===== src/rtl/controlador_sequenciador_pkg.sv =====
// sap1_pkg: shared definitions for the SAP-1 controller/sequencer.
//   - opcode constants (LDA, ADD, SUB, OUT, HLT)
//   - one-hot T-state encoding (T1 = bit0 ... T6 = bit5)
//   - bit positions inside the 12-bit control word
//     {Cp,Ep,Lm,CE,Li,Ei,La,Ea,Su,Eu,Lb,Lo} = bits 11..0
package sap1_pkg;

    localparam logic [3:0] OP_LDA = 4'b0000;
    localparam logic [3:0] OP_ADD = 4'b0001;
    localparam logic [3:0] OP_SUB = 4'b0010;
    localparam logic [3:0] OP_OUT = 4'b1110;
    localparam logic [3:0] OP_HLT = 4'b1111;

    localparam int CW_W = 12;

    typedef enum logic [5:0] {
        T1 = 6'b000001,
        T2 = 6'b000010,
        T3 = 6'b000100,
        T4 = 6'b001000,
        T5 = 6'b010000,
        T6 = 6'b100000
    } t_estado_e;

    localparam int B_CP = 11;
    localparam int B_EP = 10;
    localparam int B_LM = 9;
    localparam int B_CE = 8;
    localparam int B_LI = 7;
    localparam int B_EI = 6;
    localparam int B_LA = 5;
    localparam int B_EA = 4;
    localparam int B_SU = 3;
    localparam int B_EU = 2;
    localparam int B_LB = 1;
    localparam int B_LO = 0;

endpackage


===== src/rtl/controlador_sequenciador_if.sv =====
// controlador_sequenciador_if: bundle between the sequencer and its user.
//   run_prog          1 = execute, 0 = programming mode (sequencer frozen)
//   opcode            IR upper nibble, stable during T4..T6
//   palavra_controle  active-high control word {Cp,Ep,Lm,CE,Li,Ei,La,Ea,Su,Eu,Lb,Lo}
//   estado_t          one-hot T-state (bit0 = T1 ... bit5 = T6)
//   ciclo_fim         high in the last T-state of the instruction
//   halt              sticky after HLT until reset
// master = the side driving run_prog/opcode; slave = the sequencer.
interface controlador_sequenciador_if
    import sap1_pkg::*;
#(
    parameter int OPCODE_W = 4
);
    logic                run_prog;
    logic [OPCODE_W-1:0] opcode;
    logic [CW_W-1:0]     palavra_controle;
    logic [5:0]          estado_t;
    logic                ciclo_fim;
    logic                halt;

    modport master (
        output run_prog, opcode,
        input  palavra_controle, estado_t, ciclo_fim, halt
    );

    modport slave (
        input  run_prog, opcode,
        output palavra_controle, estado_t, ciclo_fim, halt
    );
endinterface


===== src/rtl/controlador_sequenciador_contador_anel.sv =====
// contador_anel: 6-bit one-hot ring counter T1 -> ... -> T6 -> T1.
//   clk_in            rising-edge clock
//   limpar_iniciar_n  asynchronous active-low reset, forces T1
//   habilita          advance enable
//   volta_t1          synchronous return to T1 (takes effect only when enabled)
//   estado            current one-hot T-state
module contador_anel
    import sap1_pkg::*;
(
    input  logic      clk_in,
    input  logic      limpar_iniciar_n,
    input  logic      habilita,
    input  logic      volta_t1,
    output t_estado_e estado
);

    always_ff @(posedge clk_in or negedge limpar_iniciar_n) begin
        if (!limpar_iniciar_n) begin
            estado <= T1;
        end else if (habilita) begin
            if (volta_t1) begin
                estado <= T1;
            end else begin
                case (estado)
                    T1:      estado <= T2;
                    T2:      estado <= T3;
                    T3:      estado <= T4;
                    T4:      estado <= T5;
                    T5:      estado <= T6;
                    T6:      estado <= T1;
                    default: estado <= T1;
                endcase
            end
        end
    end

endmodule


===== src/rtl/controlador_sequenciador.sv =====
// controlador_sequenciador: SAP-1 control unit (ring counter + control decode).
//   clk_in            rising-edge clock
//   limpar_iniciar_n  asynchronous active-low reset (only exit from halt)
//   bus (slave)       run_prog, opcode in; palavra_controle, estado_t,
//                     ciclo_fim, halt out
// Build option: define CICLO_VARIAVEL_EN for a variable-length machine cycle
// (LDA ends in T5, OUT/NOP in T4, ADD/SUB in T6); otherwise every
// instruction occupies T1..T6.
module controlador_sequenciador
    import sap1_pkg::*;
#(
    parameter int OPCODE_W = 4
) (
    input logic                       clk_in,
    input logic                       limpar_iniciar_n,
    controlador_sequenciador_if.slave bus
);

    logic [OPCODE_W-1:0] op;
    logic                is_lda, is_add, is_sub, is_out, is_hlt;
    t_estado_e           estado;
    logic                halt_q;
    logic                ativo;
    logic                parada_t4;
    logic                ultimo;
    logic [CW_W-1:0]     palavra;

    assign op     = bus.opcode;
    assign is_lda = (op == OPCODE_W'(OP_LDA));
    assign is_add = (op == OPCODE_W'(OP_ADD));
    assign is_sub = (op == OPCODE_W'(OP_SUB));
    assign is_out = (op == OPCODE_W'(OP_OUT));
    assign is_hlt = (op == OPCODE_W'(OP_HLT));

    // Reset level is included so outputs go quiet the instant reset asserts,
    // not only after the counter register has been cleared.
    assign ativo     = limpar_iniciar_n && bus.run_prog && !halt_q;
    assign parada_t4 = (estado == T4) && is_hlt;

`ifdef CICLO_VARIAVEL_EN
    always_comb begin
        ultimo = 1'b0;
        if (is_add || is_sub) begin
            ultimo = (estado == T6);
        end else if (is_lda) begin
            ultimo = (estado == T5);
        end else if (!is_hlt) begin
            ultimo = (estado == T4);
        end
    end
`else
    assign ultimo = (estado == T6) && !is_hlt;
`endif

    contador_anel u_contador_anel (
        .clk_in           (clk_in),
        .limpar_iniciar_n (limpar_iniciar_n),
        .habilita         (ativo && !parada_t4),
        .volta_t1         (ultimo),
        .estado           (estado)
    );

    // HLT freezes the counter in T4; halt is set on the edge that would have
    // ended T4 and stays set until reset.
    always_ff @(posedge clk_in or negedge limpar_iniciar_n) begin
        if (!limpar_iniciar_n) begin
            halt_q <= 1'b0;
        end else if (ativo && parada_t4) begin
            halt_q <= 1'b1;
        end
    end

    always_comb begin
        palavra = '0;
        case (estado)
            T1: begin
                palavra[B_EP] = 1'b1;
                palavra[B_LM] = 1'b1;
            end
            T2: palavra[B_CP] = 1'b1;
            T3: begin
                palavra[B_CE] = 1'b1;
                palavra[B_LI] = 1'b1;
            end
            T4: begin
                if (is_lda || is_add || is_sub) begin
                    palavra[B_EI] = 1'b1;
                    palavra[B_LM] = 1'b1;
                end else if (is_out) begin
                    palavra[B_EA] = 1'b1;
                    palavra[B_LO] = 1'b1;
                end
            end
            T5: begin
                if (is_lda) begin
                    palavra[B_CE] = 1'b1;
                    palavra[B_LA] = 1'b1;
                end else if (is_add || is_sub) begin
                    palavra[B_CE] = 1'b1;
                    palavra[B_LB] = 1'b1;
                end
            end
            T6: begin
                if (is_add || is_sub) begin
                    palavra[B_EU] = 1'b1;
                    palavra[B_LA] = 1'b1;
                    palavra[B_SU] = is_sub;
                end
            end
            default: palavra = '0;
        endcase
    end

    assign bus.palavra_controle = ativo ? palavra : '0;
    assign bus.ciclo_fim        = ativo && ultimo;
    assign bus.estado_t         = estado;
    assign bus.halt             = halt_q;

endmodule


===== src/flat_wrapper.sv =====
// flat-port wrapper written by rule: the top's interface ports become plain ports
module controlador_sequenciador_flat import sap1_pkg::*;
#(
    parameter int OPCODE_W = 4
)
  (clk_in, limpar_iniciar_n, bus_run_prog, bus_opcode, bus_palavra_controle, bus_estado_t, bus_ciclo_fim, bus_halt);
  controlador_sequenciador_if #(.OPCODE_W(OPCODE_W)) bus_i ();
  input logic clk_in;
  input logic limpar_iniciar_n;
  input wire logic [$bits(bus_i.run_prog)-1:0] bus_run_prog;
  input wire logic [$bits(bus_i.opcode)-1:0] bus_opcode;
  output wire logic [$bits(bus_i.palavra_controle)-1:0] bus_palavra_controle;
  output wire logic [$bits(bus_i.estado_t)-1:0] bus_estado_t;
  output wire logic [$bits(bus_i.ciclo_fim)-1:0] bus_ciclo_fim;
  output wire logic [$bits(bus_i.halt)-1:0] bus_halt;
  assign bus_i.run_prog = bus_run_prog;
  assign bus_i.opcode = bus_opcode;
  assign bus_palavra_controle = bus_i.palavra_controle;
  assign bus_estado_t = bus_i.estado_t;
  assign bus_ciclo_fim = bus_i.ciclo_fim;
  assign bus_halt = bus_i.halt;
  controlador_sequenciador #(.OPCODE_W(OPCODE_W)) u_core (.clk_in(clk_in), .limpar_iniciar_n(limpar_iniciar_n), .bus(bus_i));
endmodule

===== config.mk =====
export PLATFORM = asap7
export DESIGN_NAME = controlador_sequenciador_flat
export DESIGN_NICKNAME = d
export VERILOG_FILES = /design/src/rtl/controlador_sequenciador_pkg.sv /design/src/rtl/controlador_sequenciador_if.sv /design/src/rtl/controlador_sequenciador_contador_anel.sv /design/src/rtl/controlador_sequenciador.sv /design/src/flat_wrapper.sv
export SDC_FILE = /design/constraint.sdc
export NUM_CORES = 1
export LEC_CHECK = 0
export ABC_AREA = 1
export BUFFER_PORTS_ARGS = -buffer_cell BUFx2_ASAP7_75t_R
export CAP_MARGIN = 10
export CORE_ASPECT_RATIO = 0.6
export CORE_MARGIN = 2
export CORE_UTILIZATION = 30
export CORNER = BC
export CTS_CLUSTER_SIZE = 28
export DETAILED_ROUTE_END_ITERATION = 10
export PLACE_DENSITY = 0.65
export SETUP_SLACK_MARGIN = 15.0
export SLEW_MARGIN = 20
export SYNTH_ARGS = -nofsm -noshare
export SYNTH_HDL_FRONTEND = slang
export SYNTH_SLANG_ARGS = --single-unit

===== constraint.sdc =====
# times in ps, capacitances in fF
create_clock -name clk_in -period 300 [get_ports clk_in]
set_input_delay 45 -clock clk_in [delete_from_list [all_inputs] [get_ports clk_in]]
set_output_delay 45 -clock clk_in [all_outputs]
set_load 1 [all_outputs]

* Word level (Yosys, flattened, before mapping)
Index checks and enable logic that the tools add are counted.
** Word-level totals
- Latch bits :: 0
- Memory bits (writable) :: 0
- Memory bits (read-only) :: 0
- Memories kept :: 0
- Register bits after elaboration :: 7
- Output and inout bits :: 20
- Bits of input ports :: 7
** Operators by class
- $lt $le $gt $ge :: 0
- Eq/ne operators :: 10
- Div/mod/pow operators :: 0
- Add/sub/neg operators :: 0
- Multiply operators :: 0
- Bitwise logic cells :: 0
- Shift-type cells :: 0
- Reduce and logical (&&, ||, !) cells :: 14
- Mux-type cells :: 21
** Operator list (number)
- case mux 6 bit (5 select lines) :: 1
- two-way mux 1 bit :: 13
- two-way mux 12 bit :: 1
- == test 4 bit (second input constant) :: 2
- logical AND 1 bit :: 7
- == test 6 x 1 -> 1 bit (second input constant) :: 1
- == test 6 x 2 -> 1 bit (second input constant) :: 1
- == test 6 x 3 -> 1 bit (second input constant) :: 1
- == test 6 x 4 -> 1 bit (second input constant) :: 1
- == test 6 x 5 -> 1 bit (second input constant) :: 1
- == test 6 bit (second input constant) :: 1
- two-way mux 6 bit :: 1
- case mux 1 bit (2 select lines) :: 3
- == test 4 x 1 -> 1 bit (second input constant) :: 1
- == test 4 x 2 -> 1 bit (second input constant) :: 1
- logical NOT 4 bit :: 1
- two-way mux 2 bit :: 2
- logical NOT 1 bit :: 3
- logical OR 1 bit :: 3

* Logic depth before layout (Yosys ltp)
- Word-level depth :: 6
- Gate-level depth with buffers :: 6

* Modules after synthesis
Synthesis repeated with hierarchy kept, for this count alone.
** Second synthesis, totals
- Cell total of the unflattened synthesis :: 104
- Area, all modules :: 12.174 µm²
** Modules (own cells, without submodules)
- controlador_sequenciador :: cells an instance 65, instances 1, area each 6.663 µm², seq. area each 0.379 µm²
- contador_anel :: cells an instance 39, instances 1, area each 5.511 µm², seq. area each 2.274 µm²

* Worst setup path before layout
No wires, ideal clock.
- Path type :: register to output
- From :: register u_core.halt_q, in the netlist u_core.bus.halt
- To :: output bus_palavra_controle[9]
- Setup slack :: 114.3 ps
- Data arrival time :: 140.7 ps
- Stages on the path, launching flop included :: 6
- Buffers on the path :: 0
- Data required time :: 255.0 ps
- Cell sequence :: DFFASRHQNx1 NAND3x2 NOR2x1 INVx1 NOR2x1 AO21x1
** Between the ends
- Longest elaborated chain between the ends :: 3
** RTL lines
- from (decl) :: line controlador_sequenciador.sv:22 : logic halt_q;
- from (signal assigned) :: line controlador_sequenciador.sv:67 : halt_q <= 1'b0;
- from (signal assigned) :: line controlador_sequenciador.sv:69 : halt_q <= 1'b1;
- logical NOT 1 bit :: line controlador_sequenciador.sv:37 : assign ativo = limpar_iniciar_n && bus.run_prog && !halt_q;
- logical AND 1 bit :: line controlador_sequenciador.sv:37
- two-way mux 12 bit :: line controlador_sequenciador.sv:114 : assign bus.palavra_controle = ativo ? palavra : '0;
- to (decl) :: line flat_wrapper.sv:12 : output wire logic [$bits(bus_i.palavra_controle)-1:0] bus_palavra_controle;
Every way passes these cells.

* Final worst setup path
- From :: register u_core.u_contador_anel.estado[2]
- To :: output bus_palavra_controle[1]
** Between the ends
- Longest elaborated chain between the ends :: 3
** RTL lines
- from (decl) :: line controlador_sequenciador_contador_anel.sv:14 : output t_estado_e estado
- from (signal assigned) :: line controlador_sequenciador_contador_anel.sv:19 : estado <= T1;
- from (signal assigned) :: line controlador_sequenciador_contador_anel.sv:22 : estado <= T1;
- from (signal assigned) :: line controlador_sequenciador_contador_anel.sv:25 : T1: estado <= T2;
- == test 6 x 5 -> 1 bit :: line controlador_sequenciador.sv:75 : case (estado)
- two-way mux 1 bit :: line controlador_sequenciador.sv:75
- two-way mux 12 bit :: line controlador_sequenciador.sv:114
Every way passes these cells.

==> run_results.csv <==
group,metric,value,unit
worst_setup_path,required,255,ps
worst_setup_path,worst_path_largest_cell_delay,54,ps
sta,setup_tns,0,ps
cts,cts_tree,"done",
worst_setup_path,cp-end-kind,"output port",
sta,slew_violations,0,
sta,rsz0062_at_grt,"no",
worst_setup_path,crit_path_frequent_cell,"NAND2x1",
drt,detail-route-antenna-nets,0,
yosys,synth_warnings,1,
worst_setup_path,slowest_stage,"DFFASRHQNx1",
sta,slew_headroom,75.1,%
sta,clock_skew,1.29,ps
floorplanning,die_w,11.5,um
drt,drt_iter0_drc,8,
cts,path_clk_slew,12,ps
sta,setup_viol,0,
placed_design,placed_cell_area,13.0,um2
floorplanning,die_area,97.2,um2
placed_design,place_ws,82.6,ps
worst_setup_path,cpLargestDelayFamily,"simple AND/OR/NAND/NOR gates",
power,power.density,4580,nW/um2
grt,grt-ovfl-total,0,
floorplanning,initial_utilization,33.5,%
placed_design,gp_congestion,0.512,
floorplanning,io_pins,27,
layout,final_area,13.3,um2
power,leakagePower,7.68,nW
worst_setup_path,path_max_fanout,3,
sta,worstMarginPinSlew,79.8,ps
drt,drt_wl_total,246,um
yosys,syn_area,10.0,um2
cts,cts_buffer_depth,2,
worst_setup_path,arrival,191,ps
grt,grt_pass1_wl,392,um
sta,hold_viol_final,0,
drt,vias,806,
status,status,"completed",
cts,clk_latency,28,ps
cts,cts-buffers-inserted,3,
layout,nNetsFinal,130,
layout,area_delta_synth_final,32.4,%
cts,cts_max_level,1,
cts,cts_setup_buffers,0,
layout,final_cell_mix,"BUFx2 (30), NOR2x1 (18), NAND2x1 (15), INVx1 (14), OAI21x1 (10)",
yosys,synth-seq-area-share,26.5,%
layout,drive_gt1_share,34.4,%
worst_setup_path,cp-start-kind,"flop",
placed_design,dpl.hpwl,215,um
yosys,synthCells,87,
layout,num_antenna_cells,0,
floorplanning,die-height,8.48,um
grt,grt_start_max_net_pins,11,
floorplanning,num_rows,15,
worst_setup_path,cp_cell_sequence,"NAND2x1 > NOR2x1 > NAND2x1 > INVx1 > NAND2x1 > NOR2x1 > BUFx2",
sta,min_period_over_period,78.6,%
power,ir_drop,0.772,mV
drt,detail_route.first_pass.iterations,4,
drt,wl_per_cell,1.62,um
layout,mostFrequentLayoutCell,"BUFx2",
yosys,synth_area_leaders,"DFFASRHQNx1 (26%), NOR2x1 (16%), NAND2x1 (13%), OAI21x1 (12%), INVx1 (6.1%)",
worst_setup_path,crit_type,"reg2out",
yosys,ys_types,19,
cts,postCtsHoldBufs,0,
placed_design,portBuffers,26,
yosys,synth_top_area_share,26.5,%
yosys,synth-seq-cells,7,
hold_path,hold_class,"in2async",
grt,grt_use_total,3.21,%
drt,drc_errors,0,
cts,cts_sinks,7,
sta,fin_ws,64.3,ps
flow_run,drv_cap,0,
drt,vias_per_cell,5.30,
worst_setup_path,cp_num_buf_inv,2,
yosys,syn_area_per_cell,0.115,um2
power,power,0.0609,mW
yosys,synth_area_leader_cell,"DFFASRHQNx1",
sta,hold_slack,16.3,ps
cts,clockRootBuffer,"BUFx2",
sta,min_period,236,ps
grt,grt_pass1_vias,793,
cts,ctsResizeCount,0,
floorplanning,core,30.0,um2
sta,clock.fmax,4240,MHz
[synth_stat cells, drive strengths merged]
cell type,n
AND3,2
INV,16
BUF,1
AND4,1
OAI21,10
AND5,1
DFFASRHQN,7
NAND2,18
AO21,1
TIEHI,1
AOI21,2
AND2,4
NAND3,3
NOR2,20
[per-stage QoR]
| stage | util (%) | std cells |
|---|---|---|
| after CTS | 44.3 | 152 |
| after global placement | 43.4 | 148 |
| after floorplan | - | 93 |
| after detailed placement | 43.4 | 148 |
| after global routing | 44.3 | 152 |
| final | 44.3 | 152 |
[routing by layer]
layer	vias up	global-route usage (%)	wire length (um)
M1	327	-	-
M2	413	7.04	104
M3	50	5.68	101
M4	16	2.21	23
M5	0	0.712	16
M6	0	0	0
M7	-	0	0
[report_power, final]
part	total (mW)	internal [mW]	leakage (nW)	switching (mW)
logic	0.00720	0.00212	6.75	0.00507
registers	0.0221	0.0221	0.757	0
clock network	0.0316	0.0176	0.174	0.0140
total	0.0609	0.0418	7.68	0.0190
[final timing paths]
| kind | start | endpoint | slack, ps | cells past startpoint |
|---|---|---|---|---|
| setup reg to reg | u_core.u_contador_anel.estado[4] | u_core.u_contador_anel.estado[0] | 117 | 6 |
| setup / recovery | u_core.u_contador_anel.estado[2] | bus_palavra_controle[1] | 64 | 7 |
| hold reg to reg | u_core.bus.halt | u_core.bus.halt | 45 | 1 |
| hold / removal | limpar_iniciar_n | u_core.u_contador_anel.estado[4] | 16 | 1 |
| max in group asynchronous | limpar_iniciar_n | u_core.u_contador_anel.estado[0] | 260 | 1 |
| min in group clk_in | bus_run_prog | u_core.bus.halt | 45 | 3 |
[registers in the layout, indices dropped and copies added, names as in the netlist]
| register | count |
|---|---|
| u_core.u_contador_anel.estado | 6 |
| u_core.bus.halt | 1 |
[worst reg2reg max path, stage by stage, from the launching register on]
cell and delay, ps:
DFFASRHQNx1 57, NAND2x2 22, NOR2x2 19, NAND2x2 15, OAI21x1 32, NAND2x1 22, OAI21x1 10
[final cells by class]
type / count / area, um2
well taps: 30 / 0.875
clock buffers: 4 / 0.292
fillers: 178 / 16.7
flip-flops and latches: 7 / 2.65
multi-input cells: 62 / 6.46
tie cells: 7 / 0.306
repair buffers: 26 / 1.90
inverters: 16 / 0.802
[logic make-up (layout without fill, tap and decap cells)]
kind of cell    Yosys count  in the layout  share of synthesized area, %
simple gates             49             49                          49.6
buf+inv                  17             46                          8.72
compound gates           13             13                          14.8
flops                     7              7                          26.5
other cells               1              7                         0.436
(Power assumes the default switching activity.)
